This design was run with a modified .lib file in place of the original IHP SG13G2 PDK's. Gate delays, capacitances and power were changed (see the excerpt below), so these are not the results of the original IHP SG13G2. The PDK's .lef, .gds and wire RC files are unchanged.

`src/rtl/laneswitch_pkg.sv`:
```
// Shared types for the lane switch ownership controller: FSM state encoding
// and the lane select encoding driven onto the lane switch.
package laneswitch_pkg;

    typedef enum logic [2:0] {
        OWN0   = 3'd0,
        OWN1   = 3'd1,
        DRAIN  = 3'd2,
        FLIP   = 3'd3,
        SETTLE = 3'd4,
        ERROR  = 3'd5
    } ls_state_t;

    localparam logic LS_LANE0 = 1'b0;
    localparam logic LS_LANE1 = 1'b1;

endpackage

```
`src/rtl/laneswitch_idle_cnt.sv`:
```
// Saturating counter of consecutive idle cycles of the lane switch; done marks
// the cycle that completes DRAIN_CYCLES idle cycles in a row.
module laneswitch_idle_cnt #(
    parameter int DRAIN_CYCLES = 2
) (
    input  logic clk,
    input  logic reset,
    input  logic en,
    input  logic active,
    output logic done
);

    localparam int CW = (DRAIN_CYCLES > 1) ? $clog2(DRAIN_CYCLES) : 1;
    localparam logic [CW-1:0] LAST = CW'(DRAIN_CYCLES - 1);

    logic [CW-1:0] idle_q;

    // Cleared outside the drain window so every drain starts from zero.
    always_ff @(posedge clk or negedge reset) begin
        if (!reset) begin
            idle_q <= '0;
        end else if (!en || active) begin
            idle_q <= '0;
        end else if (idle_q != LAST) begin
            idle_q <= idle_q + CW'(1);
        end
    end

    assign done = en && !active && (idle_q == LAST);

endmodule

```
`src/rtl/laneswitch_ctrl.sv`:
```
// Ping-pong ownership controller for the two-lane memory lane switch.
// Define LANESWITCH_CTRL_TIMEOUT_EN to build the drain watchdog.
module laneswitch_ctrl
    import laneswitch_pkg::*;
#(
    parameter int DRAIN_CYCLES   = 2,
    parameter int TIMEOUT_CYCLES = 256,
    parameter int COUNT_WIDTH    = 16
) (
    input  logic                   clk,
    input  logic                   reset,
    input  logic                   lane0_done,
    input  logic                   lane1_done,
    input  logic                   active,
    input  logic                   fault,
    output logic                   switch,
    output logic                   lane0_grant,
    output logic                   lane1_grant,
    output logic                   busy,
    output logic                   error,
    output logic                   timeout,
    output logic [COUNT_WIDTH-1:0] swap_count,
    output ls_state_t              dbg_state
);

    // Out-of-range drain lengths fall back to the nearest usable value.
    localparam int DRAIN_EFF = (DRAIN_CYCLES < 1) ? 1 :
                               (DRAIN_CYCLES > TIMEOUT_CYCLES) ? TIMEOUT_CYCLES : DRAIN_CYCLES;

    ls_state_t state_q, state_d;
    logic      drain_done;
    logic      wd_expired;

    laneswitch_idle_cnt #(
        .DRAIN_CYCLES(DRAIN_EFF)
    ) u_idle_cnt (
        .clk   (clk),
        .reset (reset),
        .en    (state_q == DRAIN),
        .active(active),
        .done  (drain_done)
    );

`ifdef LANESWITCH_CTRL_TIMEOUT_EN
    localparam int WW = $clog2(TIMEOUT_CYCLES + 1);

    logic [WW-1:0] wd_q;
    logic          timeout_q;

    always_ff @(posedge clk or negedge reset) begin
        if (!reset) begin
            wd_q      <= '0;
            timeout_q <= 1'b0;
        end else begin
            wd_q      <= (state_q == DRAIN) ? wd_q + WW'(1) : '0;
            // A simultaneous fault wins, so the cause is then not the watchdog.
            timeout_q <= timeout_q | (wd_expired && !fault);
        end
    end

    assign wd_expired = (state_q == DRAIN) && (wd_q == WW'(TIMEOUT_CYCLES - 1));
    assign timeout    = timeout_q;
`else
    assign wd_expired = 1'b0;
    assign timeout    = 1'b0;
`endif

    // Handshake: a lane owns the buffer while its grant is high; it releases
    // by holding done high for at least one cycle while granted. done from a
    // lane that is not granted is ignored, and a grant never returns until
    // the lane switch has drained and the select has flipped.
    always_comb begin
        state_d = state_q;
        case (state_q)
            OWN0:    if (lane0_done) state_d = DRAIN;
            OWN1:    if (lane1_done) state_d = DRAIN;
            DRAIN: begin
                if (wd_expired)      state_d = ERROR;
                else if (drain_done) state_d = FLIP;
            end
            FLIP:    state_d = SETTLE;
            SETTLE:  state_d = (switch == LS_LANE1) ? OWN1 : OWN0;
            ERROR:   state_d = ERROR;
            default: state_d = ERROR;
        endcase
        if (fault) begin
            state_d = ERROR;
        end
    end

    always_ff @(posedge clk or negedge reset) begin
        if (!reset) begin
            state_q     <= OWN0;
            switch      <= LS_LANE0;
            lane0_grant <= 1'b1;
            lane1_grant <= 1'b0;
            busy        <= 1'b0;
            error       <= 1'b0;
            swap_count  <= '0;
        end else begin
            state_q     <= state_d;
            lane0_grant <= (state_d == OWN0);
            lane1_grant <= (state_d == OWN1);
            busy        <= state_d inside {DRAIN, FLIP, SETTLE};
            error       <= (state_d == ERROR);
            if (state_q == FLIP && state_d == SETTLE) begin
                switch <= ~switch;
            end
            if (state_q == SETTLE && state_d != ERROR) begin
                swap_count <= swap_count + COUNT_WIDTH'(1);
            end
        end
    end

    assign dbg_state = state_q;

endmodule

```
`config.mk`:
```
export PLATFORM = ihp-sg13g2
export DESIGN_NAME = laneswitch_ctrl
export DESIGN_NICKNAME = d
export VERILOG_FILES = /design/src/rtl/laneswitch_pkg.sv /design/src/rtl/laneswitch_idle_cnt.sv /design/src/rtl/laneswitch_ctrl.sv
export SDC_FILE = /design/constraint.sdc
export NUM_CORES = 1
export LEC_CHECK = 0
export ABC_AREA = 0
export BUFFER_PORTS_ARGS = -buffer_cell sg13g2_buf_2
export CAP_MARGIN = 20
export CORE_MARGIN = 20
export CORE_UTILIZATION = 50
export DETAILED_ROUTE_END_ITERATION = 16
export LIB_FILES = /design/modified/sg13g2_stdcell_typ_1p20V_25C.lib
export PLACE_DENSITY = 0.78
export SYNTH_ARGS = -nofsm -noshare
export SYNTH_HDL_FRONTEND = slang
export SYNTH_SLANG_ARGS = --single-unit
```
`constraint.sdc`:
```
create_clock -name clk -period 1.1 [get_ports clk]
set_clock_uncertainty 0.2 [all_clocks]
set_input_delay 0.22 -clock clk [delete_from_list [all_inputs] [get_ports clk]]
set_output_delay 0.22 -clock clk [all_outputs]
set_load 0.01 [all_outputs]
```
`ihp-sg13g2_excerpts/config.mk`:
```
# Some lines of ihp-sg13g2/config.mk
# The design's config.mk overrides what is set with ?=.
export DONT_USE_CELLS += \
sg13g2_lgcp_1 \
sg13g2_sighold \
sg13g2_slgcp_1 \
sg13g2_dfrbp_2
export MIN_ROUTING_LAYER    ?= Metal2
export MAX_ROUTING_LAYER    ?= Metal5
```
`ihp-sg13g2_excerpts/tech.lef`:
```
# Some lines of ihp-sg13g2/lef/sg13g2_tech.lef
LAYER Metal1
  TYPE ROUTING ;
  DIRECTION HORIZONTAL ;
  PITCH 0.42 ;
  WIDTH 0.16 ;
END Metal1
LAYER Metal2
  TYPE ROUTING ;
  DIRECTION VERTICAL ;
  PITCH 0.48 ;
  WIDTH 0.20 ;
END Metal2
LAYER Metal3
  TYPE ROUTING ;
  DIRECTION HORIZONTAL ;
  PITCH 0.42 ;
  WIDTH 0.20 ;
END Metal3
LAYER Metal4
  TYPE ROUTING ;
  DIRECTION VERTICAL ;
  PITCH 0.48 ;
  WIDTH 0.20 ;
END Metal4
LAYER Metal5
  TYPE ROUTING ;
  DIRECTION HORIZONTAL ;
  PITCH 0.42 ;
  WIDTH 0.20 ;
END Metal5
# Some lines of ihp-sg13g2/lef/sg13g2_stdcell.lef
SITE CoreSite
  CLASS CORE ;
  SIZE 0.48 BY 3.78 ;
END CoreSite
```
`ihp-sg13g2_excerpts/setRC.tcl`:
```
# Some lines of ihp-sg13g2/setRC.tcl
# Resistance in kohm and capacitance in pF, per um of wire. Final timing uses extracted values instead.
set_layer_rc -layer Metal2 -resistance 2.53519E-03 -capacitance 1.69121E-04
set_layer_rc -layer Metal3 -resistance 1.54329E-03 -capacitance 1.82832E-04
set_layer_rc -layer Metal4 -resistance 6.31424E-04 -capacitance 1.66454E-04
set_layer_rc -layer Metal5 -resistance 6.84051E-04 -capacitance 8.57431E-05
set_wire_rc -signal -resistance 2.07259E-03 -capacitance 1.73072E-04
set_wire_rc -clock -resistance 2.48603E-03 -capacitance 1.44812E-04
```
`ihp-sg13g2_excerpts/modified/cells.lib`:
```
/* modified .lib (not the original values) */
/* Excerpt of the modified library that the flow read. It holds, for a selection of cell families,
   the type with the most total area after synthesis of the first run. Some cells of the worst setup
   path after synthesis of the first run are included. Some of that path's arcs have their delay
   table, with only the index points near the path's slews and loads. Of an arc's conditions, only
   those that set its delay on the path are kept. Further tables are examples, with their first few
   index points only. Everything else is left out. */
/* /design/modified/sg13g2_stdcell_typ_1p20V_25C.lib (modified) */
library (sg13g2_stdcell_typ_1p20V_25C) {
  delay_model : table_lookup;
  capacitive_load_unit (1,pf);
  leakage_power_unit : "1pW";
  time_unit : "1ns";
  voltage_unit : "1V";
  nom_voltage : 1.2;
  power_lut_template (POWER_7x7ds1) {
    variable_1 : input_transition_time;
    variable_2 : total_output_net_capacitance;
  }
  lu_table_template (TIMING_DELAY_7x7ds1) {
    variable_1 : input_net_transition;
    variable_2 : total_output_net_capacitance;
  }
  power_lut_template (passive_POWER_7x1ds1) {
    variable_1 : input_transition_time;
  }
  cell (sg13g2_a21oi_1) {
    area : 9.072;
    cell_leakage_power : 101.885;
    pin (Y) {
      direction : "output";
      function : "!((A1*A2)+B1)";
      timing () {
        related_pin : "A1";
        timing_sense : negative_unate;
        timing_type : combinational;
        cell_rise (TIMING_DELAY_7x7ds1) {
          index_1 ("0.0186, 0.0966, 0.174");
          index_2 ("0.001, 0.0234");
          values ( \
            "0.0286152, 0.109009", \
            "0.0443152, 0.128809", \
            "0.0529093, 0.145456" \
          );
        }
      }
    }
    pin (A1) {
      direction : "input";
      capacitance : 0.00322489;
    }
    pin (A2) {
      direction : "input";
      capacitance : 0.00326295;
    }
    pin (B1) {
      direction : "input";
      capacitance : 0.00307977;
    }
  }
  cell (sg13g2_and2_1) {
    area : 9.072;
    cell_leakage_power : 78.4377;
    pin (X) {
      direction : "output";
      function : "(A*B)";
      timing () {
        related_pin : "A";
        timing_sense : positive_unate;
        timing_type : combinational;
        cell_rise (TIMING_DELAY_7x7ds1) {
          index_1 ("0.0186, 0.0966");
          index_2 ("0.001, 0.0234, 0.039");
          values ( \
            "0.0616567, 0.125626, 0.16627", \
            "0.0915931, 0.156468, 0.197041" \
          );
        }
      }
    }
    pin (A) {
      direction : "input";
      capacitance : 0.00244086;
    }
    pin (B) {
      direction : "input";
      capacitance : 0.00243468;
    }
  }
  cell (sg13g2_buf_4) {
    area : 14.5152;
    cell_leakage_power : 222.654;
    pin (X) {
      direction : "output";
      function : "A";
      timing () {
        related_pin : "A";
        timing_sense : positive_unate;
        timing_type : combinational;
        cell_rise (TIMING_DELAY_7x7ds1) {
          index_1 ("0.0186, 0.0966");
          index_2 ("0.001, 0.0936");
          values ( \
            "0.0616505, 0.127431", \
            "0.0979289, 0.164738" \
          );
        }
      }
    }
    pin (A) {
      direction : "input";
      capacitance : 0.00377619;
    }
  }
  cell (sg13g2_dfrbpq_1) {
    area : 48.9888;
    cell_leakage_power : 474.78;
    pin (Q) {
      direction : "output";
      function : "IQ";
      timing () {
        related_pin : "CLK";
        timing_sense : non_unate;
        timing_type : rising_edge;
        cell_rise (TIMING_DELAY_7x7ds1) {
          index_1 ("0.0186, 0.0966");
          index_2 ("0.001, 0.0234, 0.039");
          values ( \
            "0.104729, 0.148443, 0.177464", \
            "0.129902, 0.174, 0.2031" \
          );
        }
      }
    }
    pin (CLK) {
      direction : "input";
      capacitance : 0.0026035;
      internal_power () {
        rise_power (passive_POWER_7x1ds1) {
          index_1 ("0.0186, 0.0966");
          values ( \
            "0.00629668, 0.00607648" \
          );
        }
      }
    }
    pin (D) {
      direction : "input";
      capacitance : 0.00133444;
    }
    pin (RESET_B) {
      direction : "input";
      capacitance : 0.00478146;
    }
    ff (IQ,IQN) {
      clear : "RESET_B'";
      clocked_on : "CLK";
      next_state : "D";
    }
  }
  cell (sg13g2_inv_1) {
    area : 5.4432;
    cell_leakage_power : 61.1131;
    pin (Y) {
      direction : "output";
      function : "!(A)";
      timing () {
        related_pin : "A";
        timing_sense : negative_unate;
        timing_type : combinational;
        cell_rise (TIMING_DELAY_7x7ds1) {
          index_1 ("0.0186, 0.0966");
          index_2 ("0.001, 0.0234, 0.039");
          values ( \
            "0.0123388, 0.0509381, 0.0768822", \
            "0.0239, 0.0764274, 0.103405" \
          );
        }
      }
    }
    pin (A) {
      direction : "input";
      capacitance : 0.00272408;
    }
  }
  cell (sg13g2_nand4_1) {
    area : 10.8864;
    cell_leakage_power : 84.2461;
    pin (Y) {
      direction : "output";
      function : "!(A*B*C*D)";
      timing () {
        related_pin : "C";
        timing_sense : negative_unate;
        timing_type : combinational;
        cell_fall (TIMING_DELAY_7x7ds1) {
          index_1 ("0.174, 0.3294");
          index_2 ("0.001, 0.0234");
          values ( \
            "0.0687473, 0.175375", \
            "0.0835727, 0.201595" \
          );
        }
      }
      internal_power () {
        related_pin : "D";
        rise_power (POWER_7x7ds1) {
          index_1 ("0.0186, 0.0966");
          index_2 ("0.001, 0.0234");
          values ( \
            "0.00213608, 0.00210176", \
            "0.00195102, 0.00202562" \
          );
        }
      }
    }
    pin (A) {
      direction : "input";
      capacitance : 0.00327297;
    }
    pin (B) {
      direction : "input";
      capacitance : 0.00343179;
    }
    pin (C) {
      direction : "input";
      capacitance : 0.00345314;
    }
    pin (D) {
      direction : "input";
      capacitance : 0.00341925;
    }
  }
  cell (sg13g2_nor2_1) {
    area : 7.2576;
    cell_leakage_power : 67.168;
    pin (Y) {
      direction : "output";
      function : "!(A+B)";
    }
    pin (A) {
      direction : "input";
      capacitance : 0.003588;
    }
    pin (B) {
      direction : "input";
      capacitance : 0.00344449;
    }
  }
  cell (sg13g2_nor4_2) {
    area : 21.7728;
    pin (Y) {
      direction : "output";
      function : "!(A+B+C+D)";
      timing () {
        related_pin : "A";
        timing_sense : negative_unate;
        timing_type : combinational;
        cell_rise (TIMING_DELAY_7x7ds1) {
          index_1 ("0.0186, 0.0966");
          index_2 ("0.001, 0.0468");
          values ( \
            "0.0667224, 0.231668", \
            "0.081996, 0.247272" \
          );
        }
      }
    }
    pin (A) {
      direction : "input";
      capacitance : 0.00679548;
    }
    pin (B) {
      direction : "input";
      capacitance : 0.00674625;
    }
    pin (C) {
      direction : "input";
      capacitance : 0.00669303;
    }
    pin (D) {
      direction : "input";
      capacitance : 0.00653008;
    }
  }
  cell (sg13g2_o21ai_1) {
    area : 9.072;
    cell_leakage_power : 121.574;
    pin (Y) {
      direction : "output";
      function : "!((A1+A2)*B1)";
      timing () {
        related_pin : "A1";
        timing_sense : negative_unate;
        timing_type : combinational;
        cell_rise (TIMING_DELAY_7x7ds1) {
          index_1 ("0.0186, 0.0966, 0.174");
          index_2 ("0.001, 0.0234, 0.039");
          values ( \
            "0.0401049, 0.134176, 0.19859", \
            "0.057209, 0.153619, 0.218203", \
            "0.0683304, 0.170259, 0.235079" \
          );
        }
      }
    }
    pin (A1) {
      direction : "input";
      capacitance : 0.00320297;
    }
    pin (A2) {
      direction : "input";
      capacitance : 0.00317357;
    }
    pin (B1) {
      direction : "input";
      capacitance : 0.00304915;
    }
  }
  cell (sg13g2_or2_2) {
    area : 10.8864;
    cell_leakage_power : 114.321;
    pin (X) {
      direction : "output";
      function : "(A+B)";
      timing () {
        related_pin : "B";
        timing_sense : positive_unate;
        timing_type : combinational;
        cell_fall (TIMING_DELAY_7x7ds1) {
          index_1 ("0.0186, 0.0966");
          index_2 ("0.001, 0.0468");
          values ( \
            "0.106231, 0.179288", \
            "0.13816, 0.211445" \
          );
        }
      }
    }
    pin (A) {
      direction : "input";
      capacitance : 0.00255433;
    }
    pin (B) {
      direction : "input";
      capacitance : 0.00237498;
    }
  }
  cell (sg13g2_tielo) {
    area : 7.2576;
    cell_leakage_power : 42.229;
    pin (L_LO) {
      direction : "output";
      function : "0";
    }
  }
  cell (sg13g2_xnor2_1) {
    area : 14.5152;
    cell_leakage_power : 223.982;
    pin (Y) {
      direction : "output";
      function : "!(A^B)";
      timing () {
        related_pin : "B";
        timing_sense : positive_unate;
        timing_type : combinational;
        when : "A";
        cell_fall (TIMING_DELAY_7x7ds1) {
          index_1 ("0.0186, 0.0966, 0.174");
          index_2 ("0.001, 0.0234");
          values ( \
            "0.0640265, 0.145239", \
            "0.0925226, 0.175883", \
            "0.111026, 0.195416" \
          );
        }
      }
      internal_power () {
        related_pin : "B";
        rise_power (POWER_7x7ds1) {
          index_1 ("0.0186, 0.0966, 0.174");
          index_2 ("0.001, 0.0234");
          values ( \
            "0.00803421, 0.00800082", \
            "0.00769364, 0.00785287", \
            "0.00769928, 0.00786695" \
          );
        }
      }
    }
    pin (A) {
      direction : "input";
      capacitance : 0.00635262;
    }
    pin (B) {
      direction : "input";
      capacitance : 0.00574979;
    }
  }
}
```
The following results are with the modified .lib, not the original.
# ---- The excerpt's cells in the synthesized netlist of the first run
# lib_cell count area_um2
set synth_cells_by_type {}
lappend synth_cells_by_type {dfrbpq_1 25 1224.7}
lappend synth_cells_by_type {xnor2_1 14 203.2}
lappend synth_cells_by_type {nand4_1 6 65.3}
lappend synth_cells_by_type {o21ai_1 4 36.3}
lappend synth_cells_by_type {buf_4 2 29.0}
lappend synth_cells_by_type {nor2_1 4 29.0}
lappend synth_cells_by_type {and2_1 3 27.2}
lappend synth_cells_by_type {inv_1 5 27.2}
lappend synth_cells_by_type {nor4_2 1 21.8}
lappend synth_cells_by_type {a21oi_1 2 18.1}
lappend synth_cells_by_type {or2_2 1 10.9}
lappend synth_cells_by_type {tielo 1 7.3}
lappend synth_cells_by_type {{types not in the excerpt (12)} 28 275.8}
lappend synth_cells_by_type {{all cells} 96 1975.9}

# ---- Worst setup path after synthesis of the first run, arc by arc
# No wires, ideal clock.
dict set report synth_path_start {
  kind {input-to-reg}
  port_arrival_ns 0.2200
}
# lib_cell pins edges input_transition_ns load_pF arc_delay_ns t_out_ns
set synth_path_arcs {}
lappend synth_path_arcs {or2_2 {B to X} {fall to fall} 0.0000 0.0171 0.1242 0.3442}
lappend synth_path_arcs {nor4_2 {A to Y} {fall to rise} 0.0503 0.0376 0.2050 0.5492}
lappend synth_path_arcs {nand4_1 {C to Y} {rise to fall} 0.2226 0.0057 0.0966 0.6458}
lappend synth_path_arcs {xnor2_1 {B to Y} {fall to fall} 0.0653 0.0013 0.0824 0.7282}
dict set report synth_capture {
  arrival_ns 0.7282
  t_required_ns 0.8188
  path_slack_ns 0.0906
}

The following results are with the modified .lib, not the original.
==> impl_metrics.prom, run 1 <==
# TYPE chip_impl_metric gauge
chip_impl_metric{name="final_routed_drc_violation_total",unit=""} 0
chip_impl_metric{name="intPower",unit="mW"} 0.8081
chip_impl_metric{name="drtAntennaViolNets",unit=""} 0
chip_impl_metric{name="route.layer.metal2.wl",unit="um"} 1949
chip_impl_metric{name="timing.critical_path.arrival",unit="ps"} 910
chip_impl_metric{name="ios",unit=""} 31
chip_impl_metric{name="mappedNetlistArea",unit="mm^2"} 0.001976
chip_impl_metric{name="area.sequential",unit="mm^2"} 0.001225
chip_impl_metric{name="dpl.hpwl",unit="um"} 2789
chip_impl_metric{name="worst_pin_slew",unit="ps"} 185.8
chip_impl_metric{name="fanout_violations",unit=""} 0
chip_impl_metric{name="dieHeight",unit="um"} 102.9
chip_impl_metric{name="synth_area_per_cell",unit="um^2"} 20.58
chip_impl_metric{name="place_ws",unit="ps"} 21.47
chip_impl_metric{name="grt_overflow",unit=""} 0
chip_impl_metric{name="fp.dieW",unit="um"} 102.9
chip_impl_metric{name="start_util",unit=""} 0.5585
chip_impl_info{name="most_common_cell_after_layout_fill_and_taps_aside",value="sg13g2_buf_2"} 1
chip_impl_metric{name="power.density_cell_area",unit="mW/mm^2"} 441.4
chip_impl_metric{name="area.growth.synth_to_final",unit="%"} 21.76
chip_impl_metric{name="clock_power_share",unit=""} 0.217
chip_impl_metric{name="grt_max_degree",unit=""} 9
chip_impl_info{name="unrepaired_setup_endpoints_after_global_routing",value="false"} 1
chip_impl_metric{name="die_area",unit="mm^2"} 0.01058
chip_impl_metric{name="clock_sink_count",unit=""} 25
chip_impl_metric{name="worstPathRequired",unit="ps"} 990
chip_impl_metric{name="insertedDiodeCount",unit=""} 0
chip_impl_metric{name="routed-via-count",unit=""} 782
chip_impl_info{name="tritoncts",value="done"} 1
chip_impl_metric{name="p_sw_frac",unit=""} 0.2389
chip_impl_metric{name="timing.fmax",unit="MHz"} 981.6
chip_impl_metric{name="period_needed",unit="ps"} 1019
chip_impl_metric{name="totalNegativeSetupSlack",unit="ps"} 0
chip_impl_metric{name="yosys.cell_types.count",unit=""} 24
chip_impl_metric{name="drtIter0Drc",unit=""} 68
chip_impl_metric{name="proportion_of_layout_cells_with_a_drive_suffix_above_1",unit=""} 0.2587
chip_impl_metric{name="cts_inserted_buffers",unit=""} 5
chip_impl_info{name="final_cell_mix",value="35 x sg13g2_buf_2, 25 x sg13g2_dfrbpq_1, 14 x sg13g2_xnor2_1"} 1
chip_impl_metric{name="well_tap_count",unit=""} 0
chip_impl_metric{name="synth.ff_latch_count",unit=""} 25
chip_impl_info{name="clk_root_buffer_cell",value="sg13g2_buf_2"} 1
chip_impl_metric{name="drt-total-wl",unit="um"} 3396
chip_impl_metric{name="final_hold_violating_endpoints",unit=""} 0
chip_impl_metric{name="grt_first_pass_wirelength",unit="um"} 5457
chip_impl_metric{name="h-tree-depth",unit=""} 2
chip_impl_metric{name="clk_path_buf_depth",unit=""} 2
chip_impl_metric{name="cts_setup_buffers",unit=""} 0
chip_impl_metric{name="number_of_rows_created_at_floorplan",unit=""} 15
chip_impl_metric{name="vdd_ir_drop_max",unit="mV"} 2.064
chip_impl_metric{name="gp_congestion",unit=""} 0.4943
chip_impl_metric{name="timing.slew.headroom",unit=""} 0.9259
chip_impl_metric{name="synth_cells",unit=""} 96
chip_impl_metric{name="power.share.sequential",unit=""} 0.710
chip_impl_info{name="cp-start-kind",value="primary input"} 1
chip_impl_metric{name="synth.net_count",unit=""} 102
chip_impl_metric{name="placeableCoreArea",unit="mm^2"} 0.003538
chip_impl_metric{name="comb_power_share",unit=""} 0.074
chip_impl_metric{name="finalCoreUtilization",unit=""} 0.6800
chip_impl_metric{name="detail_route.first_pass.iterations",unit=""} 4
chip_impl_info{name="worstSetupPathType",value="primary input to register"} 1
chip_impl_metric{name="synth-warning-count",unit=""} 1
chip_impl_metric{name="final-setup-viol-count",unit=""} 0
chip_impl_metric{name="drv.max_cap_violation_count",unit=""} 0
chip_impl_metric{name="first_global_vias",unit=""} 843
chip_impl_metric{name="switching_power",unit="mW"} 0.2537
chip_impl_metric{name="clk_transition_reported_paths",unit="ps"} 50
chip_impl_metric{name="final_net_count",unit=""} 148
chip_impl_metric{name="layout_worst_path_cycle_share",unit=""} 0.9261
chip_impl_metric{name="synth_seq_area_share",unit=""} 0.6198
chip_impl_metric{name="setup_slack",unit="ps"} 81.26
chip_impl_metric{name="metal3_length",unit="um"} 1389
chip_impl_info{name="hold_class",value="register to register"} 1
chip_impl_info{name="outcome",value="completed"} 1
chip_impl_metric{name="post_cts_resize_count",unit=""} 0
chip_impl_info{name="crit_path_end_kind",value="register"} 1
chip_impl_metric{name="grtUsageTotal",unit=""} 0.04867
chip_impl_metric{name="area_occupied_by_multi_input_gates",unit="um^2"} 680.4
chip_impl_metric{name="avgRoutedWirePerCell",unit="um"} 23.75
chip_impl_metric{name="port-buffer-count",unit=""} 29
chip_impl_metric{name="clock_latency",unit="ps"} 170
chip_impl_metric{name="fin_total_pwr",unit="mW"} 1.062
chip_impl_metric{name="total_leakage_power",unit="nW"} 65.34
chip_impl_metric{name="layout.filler_cells",unit=""} 172
chip_impl_metric{name="slew_violations",unit=""} 0
chip_impl_metric{name="crit_path_max_fanout",unit=""} 3
chip_impl_metric{name="routed_via_density",unit=""} 5.469
chip_impl_metric{name="ff2ff_setup_slack",unit="ps"} 160
chip_impl_metric{name="wl_metal4",unit="um"} 57
chip_impl_metric{name="antenna_found_initial",unit=""} 0
-- worst max-delay path: stages --
cell and delay, ps:
sg13g2_dlygate4sd3_1 320, sg13g2_buf_2 80, sg13g2_or2_1 90, sg13g2_a221oi_1 120
sg13g2_inv_1 30, sg13g2_nor2_1 40
-- cells in the mapped netlist, drive strengths merged --
master  number  area share
o21ai        4       0.018
nand3        5       0.023
xor2         3       0.022
inv          5       0.014
tielo        1      0.0037
or2          2       0.010
dfrbpq      25        0.62
nor3         2      0.0092
buf          3       0.018
nand2        6       0.022
and4         1      0.0073
nor2         4       0.015
a221oi       1      0.0073
nand4        6       0.033
a21oi        2      0.0092
nand2b       3       0.014
nor2b        2      0.0092
nor4         3       0.022
and2         3       0.014
a21o         1      0.0064
xnor2       14        0.10
-- routing by layer --
| metal | vias up | share of wire | GRT usage |
|---|---|---|---|
| Metal2 | 332 | 0.57 | 0.1295 |
| Metal3 | 14 | 0.41 | 0.07252 |
| Metal4 | 0 | 0.017 | 0 |
| Metal5 | - | 0 | 0 |
| Metal1 | 436 | - | - |
-- path summary, 6_finish.rpt --
check,cells after the start,end,startpoint
min in group asynchronous,2,dbg_state[0]$_DFF_PN0_,reset
max in group asynchronous,3,swap_count[10]$_DFFE_PN0P_,reset
setup / recovery,6,lane1_grant$_DFF_PN0_,lane1_done
hold / removal,1,swap_count[10]$_DFFE_PN0P_,swap_count[10]$_DFFE_PN0P_
hold reg to reg,1,swap_count[10]$_DFFE_PN0P_,swap_count[10]$_DFFE_PN0P_
setup reg to reg,4,swap_count[15]$_DFFE_PN0P_,swap_count[8]$_DFFE_PN0P_
-- kinds of logic (layout without fill, tap and decap cells) --
family	Yosys count	in the layout	synth area share
and+or+nand+nor	37	37	0.1781
DFF	25	25	0.6198
xor gates and xnor gates	17	17	0.1249
AOI/OAI and AO/OA	8	8	0.04132
buffers and inverters	8	55	0.03214
other	1	1	0.003673
-- cell type report --
type,count,share of cell area
tie,1,0.003017
sequential,25,0.5091
clock inverter,3,0.006787
inverter,5,0.01131
multi-input combinational,62,0.2828
timing repair buffer,42,0.1682
clock buffer,5,0.01885
-- sequential cells by signal (all words and copies together) (netlist names) --
signal and cells:
dbg_state 3, switch 1, busy 1, swap_count 16, u_idle_cnt.idle_q 1, lane1_grant 1, lane0_grant 1, error 1
-- through the flow --
step	instance area, um^2	instances	hold WS (ps)
5_1_grt	2406	143	25.03
4_1_cts	2373	141	5.569
2_1_floorplan	1976	96	-0.3265
3_3_place_gp	2263	130	-7.711
3_5_place_dp	2263	130	-0.1876
6_report	2406	143	5.590
-- power groups by stage --
stage | Sequential [mW] | Combinational, mW | Clock [mW]
final | 0.754 | 0.0782 | 0.230
after global routing | 0.758 | 0.0879 | 0.280
after CTS | 0.753 | 0.0786 | 0.240
after detailed placement | 0.765 | 0.0742 | 0
after global placement | 0.757 | 0.0707 | 0
after floorplan | 0.763 | 0.0195 | 0
-- repair_timing --
item | in CTS | in global routing
endpoints found under the setup margin | 0 | 0
endpoints found under the hold margin | 7 | 2
hold buffers | 3 | 2
Note: power is estimated with default switching activity, not from simulation.
==> inputs of run 2 (changes only) <==
--- a/config.mk
+++ b/config.mk
@@ -8,11 +8,13 @@
 export ABC_AREA = 0
 export BUFFER_PORTS_ARGS = -buffer_cell sg13g2_buf_2
 export CAP_MARGIN = 20
-export CORE_MARGIN = 20
+export CORE_MARGIN = 25
 export CORE_UTILIZATION = 50
 export DETAILED_ROUTE_END_ITERATION = 16
+export HOLD_SLACK_MARGIN = 0.06
 export LIB_FILES = /design/modified/sg13g2_stdcell_typ_1p20V_25C.lib
-export PLACE_DENSITY = 0.78
+export PLACE_DENSITY = 0.77
 export SYNTH_ARGS = -nofsm -noshare
 export SYNTH_HDL_FRONTEND = slang
+export SYNTH_HIERARCHICAL = 1
 export SYNTH_SLANG_ARGS = --single-unit
The following results are with the modified .lib, not the original.
==> impl_metrics.prom, run 2 <==
# TYPE chip_impl_metric gauge
chip_impl_info{name="outcome",value="completed"} 1
chip_impl_metric{name="synth.net_count",unit=""} 105
chip_impl_metric{name="grtUsageTotal",unit=""} 0.04856
chip_impl_info{name="final_cell_mix",value="35 x sg13g2_buf_2, 25 x sg13g2_dfrbpq_1, 23 x sg13g2_dlygate4sd3_1"} 1
chip_impl_metric{name="die_area",unit="mm^2"} 0.01287
chip_impl_metric{name="post_cts_resize_count",unit=""} 0
chip_impl_info{name="synth_area_leaders",value="sg13g2_dfrbpq_1 61%, sg13g2_xnor2_1 11%, sg13g2_nand4_1 3.2%"} 1
chip_impl_metric{name="final_design_area_no_fill",unit="mm^2"} 0.002763
chip_impl_metric{name="drt-total-wl",unit="um"} 4179
chip_impl_metric{name="placeableCoreArea",unit="mm^2"} 0.003803
chip_impl_metric{name="drv.max_cap_violation_count",unit=""} 0
chip_impl_info{name="clk_root_buffer_cell",value="sg13g2_buf_2"} 1
chip_impl_metric{name="switching_power",unit="mW"} 0.2009
chip_impl_metric{name="final_routed_drc_violation_total",unit=""} 0
chip_impl_metric{name="clock_latency",unit="ps"} 170
chip_impl_metric{name="comb_power_share",unit=""} 0.040
chip_impl_metric{name="timing.slew.headroom",unit=""} 0.9266
chip_impl_metric{name="total_leakage_power",unit="nW"} 65.52
chip_impl_metric{name="vdd_ir_drop_max",unit="mV"} 5.211
chip_impl_metric{name="totalNegativeSetupSlack",unit="ps"} 0
chip_impl_metric{name="synth_cells",unit=""} 99
chip_impl_metric{name="layout.filler_cells",unit=""} 173
chip_impl_metric{name="timing.fmax",unit="MHz"} 921.1
chip_impl_metric{name="area.growth.synth_to_final",unit="%"} 37.21
chip_impl_metric{name="clk_path_buf_depth",unit=""} 2
chip_impl_metric{name="number_of_rows_created_at_floorplan",unit=""} 16
chip_impl_metric{name="worstPathRequired",unit="ps"} 1000
chip_impl_metric{name="synth.ff_latch_count",unit=""} 25
chip_impl_metric{name="power.share.sequential",unit=""} 0.713
chip_impl_metric{name="ff2ff_setup_slack",unit="ps"} 80
chip_impl_metric{name="largest_register_ff_count",unit=""} 16
chip_impl_info{name="tritoncts",value="done"} 1
chip_impl_info{name="most_common_cell_after_layout_fill_and_taps_aside",value="sg13g2_buf_2"} 1
chip_impl_metric{name="final_hold_violating_endpoints",unit=""} 0
chip_impl_info{name="crit_path_end_kind",value="register"} 1
chip_impl_info{name="cell_accounting_for_the_most_synthesized_area",value="sg13g2_dfrbpq_1"} 1
chip_impl_metric{name="routed_via_density",unit=""} 5.614
chip_impl_metric{name="final_net_count",unit=""} 171
chip_impl_metric{name="intPower",unit="mW"} 0.7588
chip_impl_metric{name="final-setup-viol-count",unit=""} 0
chip_impl_metric{name="area_occupied_by_multi_input_gates",unit="um^2"} 709.4
chip_impl_metric{name="grt_overflow",unit=""} 0
chip_impl_metric{name="area.sequential",unit="mm^2"} 0.001225
chip_impl_info{name="cp-start-kind",value="primary input"} 1
chip_impl_metric{name="p_sw_frac",unit=""} 0.2093
chip_impl_info{name="unrepaired_setup_endpoints_after_global_routing",value="false"} 1
chip_impl_metric{name="power.density_cell_area",unit="mW/mm^2"} 347.3
chip_impl_metric{name="dieHeight",unit="um"} 113.5
chip_impl_metric{name="clock_power_share",unit=""} 0.247
chip_impl_metric{name="period_needed",unit="ps"} 1086
chip_impl_metric{name="synth_seq_area_share",unit=""} 0.6081
chip_impl_metric{name="synth-warning-count",unit=""} 4
chip_impl_metric{name="proportion_of_layout_cells_with_a_drive_suffix_above_1",unit=""} 0.2229
chip_impl_metric{name="port-buffer-count",unit=""} 29
chip_impl_metric{name="slew_violations",unit=""} 0
chip_impl_metric{name="fanout_violations",unit=""} 0
chip_impl_info{name="yosys.cell_count.top_type",value="sg13g2_dfrbpq_1"} 1
chip_impl_metric{name="grt_max_degree",unit=""} 9
chip_impl_metric{name="insertedDiodeCount",unit=""} 0
chip_impl_metric{name="synth_area_per_cell",unit="um^2"} 20.34
chip_impl_metric{name="well_tap_count",unit=""} 0
chip_impl_metric{name="drtIter0Drc",unit=""} 61
chip_impl_metric{name="gp_congestion",unit=""} 0.5219
chip_impl_metric{name="start_util",unit=""} 0.5296
chip_impl_metric{name="clk_transition_reported_paths",unit="ps"} 60
chip_impl_metric{name="first_global_vias",unit=""} 969
chip_impl_metric{name="layout_worst_path_cycle_share",unit=""} 0.9869
chip_impl_metric{name="fin_total_pwr",unit="mW"} 0.9598
chip_impl_metric{name="ios",unit=""} 31
chip_impl_metric{name="detail_route.first_pass.iterations",unit=""} 4
chip_impl_info{name="hold_class",value="register to register"} 1
chip_impl_info{name="ys.flop_type",value="sg13g2_dfrbpq_1"} 1
chip_impl_metric{name="grt_first_pass_wirelength",unit="um"} 6674
chip_impl_metric{name="worst_pin_slew",unit="ps"} 184.0
chip_impl_metric{name="fp.dieW",unit="um"} 113.5
chip_impl_metric{name="crit_path_max_fanout",unit=""} 4
chip_impl_metric{name="cts_inserted_buffers",unit=""} 5
chip_impl_metric{name="dpl.hpwl",unit="um"} 2816
chip_impl_metric{name="drtAntennaViolNets",unit=""} 0
chip_impl_metric{name="mappedNetlistArea",unit="mm^2"} 0.002014
chip_impl_metric{name="routed-via-count",unit=""} 932
chip_impl_metric{name="avgRoutedWirePerCell",unit="um"} 25.17
chip_impl_info{name="worstSetupPathType",value="primary input to register"} 1
chip_impl_metric{name="synth_top_cell_area_share",unit=""} 0.6081
chip_impl_metric{name="h-tree-depth",unit=""} 2
chip_impl_info{name="largest_register",value="swap_count"} 1
chip_impl_metric{name="yosys.cell_types.count",unit=""} 22
chip_impl_metric{name="clock_sink_count",unit=""} 25
chip_impl_metric{name="timing.critical_path.arrival",unit="ps"} 990
chip_impl_metric{name="antenna_found_initial",unit=""} 0
chip_impl_metric{name="placement.cell_area",unit="mm^2"} 0.002326
chip_impl_info{name="synth_commonest_cells",value="25 x sg13g2_dfrbpq_1, 15 x sg13g2_xnor2_1, 7 x sg13g2_and2_1, 7 x sg13g2_nand2_1, 6 x sg13g2_nand4_1"} 1
[run 2: cell types whose count changed after synthesis, sizes merged, moves of 2 or more]
cell,change
and2,+4
inv,-2
or2,+3
nor4,-3
a21oi,-2
buf,+2
and4,+2
[run 2: final cells by class]
cell class,instances,area share
clock buffers,5,0.01641
clock inverters,3,0.005909
repair buffers,64,0.2692
flip-flops and latches,25,0.4432
multi-input cells,65,0.2567
tie cells,1,0.002626
inverters,3,0.005909
[run 2: metal layers]
layer | global-route usage | up-vias | wire length [um]
Metal5 | 0 | - | 0
Metal4 | 0 | 0 | 67
Metal3 | 0.07476 | 15 | 1805
Metal2 | 0.1254 | 435 | 2306
Metal1 | - | 482 | -
[run 2: worst max-delay path, cell delays in order]
cell and delay [ps]:
sg13g2_buf_2 50, sg13g2_dlygate4sd3_1 320, sg13g2_buf_1 90, sg13g2_or2_1 110, sg13g2_or2_1 120, sg13g2_xnor2_1 80
[run 2: power groups by stage]
stage,Combinational [mW],Clock [mW],Sequential [mW]
floorplan,0.00534,0,0.697
global placement,0.0252,0,0.696
detailed placement,0.0260,0,0.696
CTS,0.0361,0.239,0.684
global route,0.0418,0.281,0.682
finish,0.0382,0.238,0.684
[run 2: cell families after synthesis]
| group | after synthesis | synth area share |
|---|---|---|
| AOI/OAI and AO/OA | 5 | 0.02793 |
| DFF | 25 | 0.6081 |
| xor gates and xnor gates | 17 | 0.1225 |
| other | 1 | 0.003604 |
| and+or+nand+nor | 43 | 0.2018 |
| buffers and inverters | 8 | 0.03604 |
[run 2: metrics by stage]
step           cells    util  worst slack, ps  hold slack (ps)
2_1_floorplan     99       -            111.2          -0.3307
3_3_place_gp     135  0.6116            80.78           -8.470
4_1_cts          166  0.7266            17.97            71.96
6_report         166  0.7266            14.36            77.56
5_1_grt          166  0.7266            4.588            102.4
3_5_place_dp     135  0.6116            59.57           -7.243
[run 2: what timing repair did]
item                                   4_1_cts  5_1_grt
setup buffers                                0        0
endpoints found under the hold margin       22        0
setup endpoints to repair                    0        1
hold buffers                                23        0
[run 2: path summary, 6_finish.rpt]
kind                                         from                     endpoint  cells after the start
max in group asynchronous                   reset   swap_count[11]$_DFFE_PN0P_                      3
hold / removal             dbg_state[1]$_DFF_PN0_       dbg_state[1]$_DFF_PN0_                      2
min in group asynchronous                   reset    swap_count[2]$_DFFE_PN0P_                      2
hold reg to reg            dbg_state[1]$_DFF_PN0_       dbg_state[1]$_DFF_PN0_                      2
setup reg to reg           dbg_state[2]$_DFF_PN0_  u_idle_cnt/idle_q$_DFF_PN0_                      4
setup / recovery                            fault           switch$_DFFE_PN0P_                      6
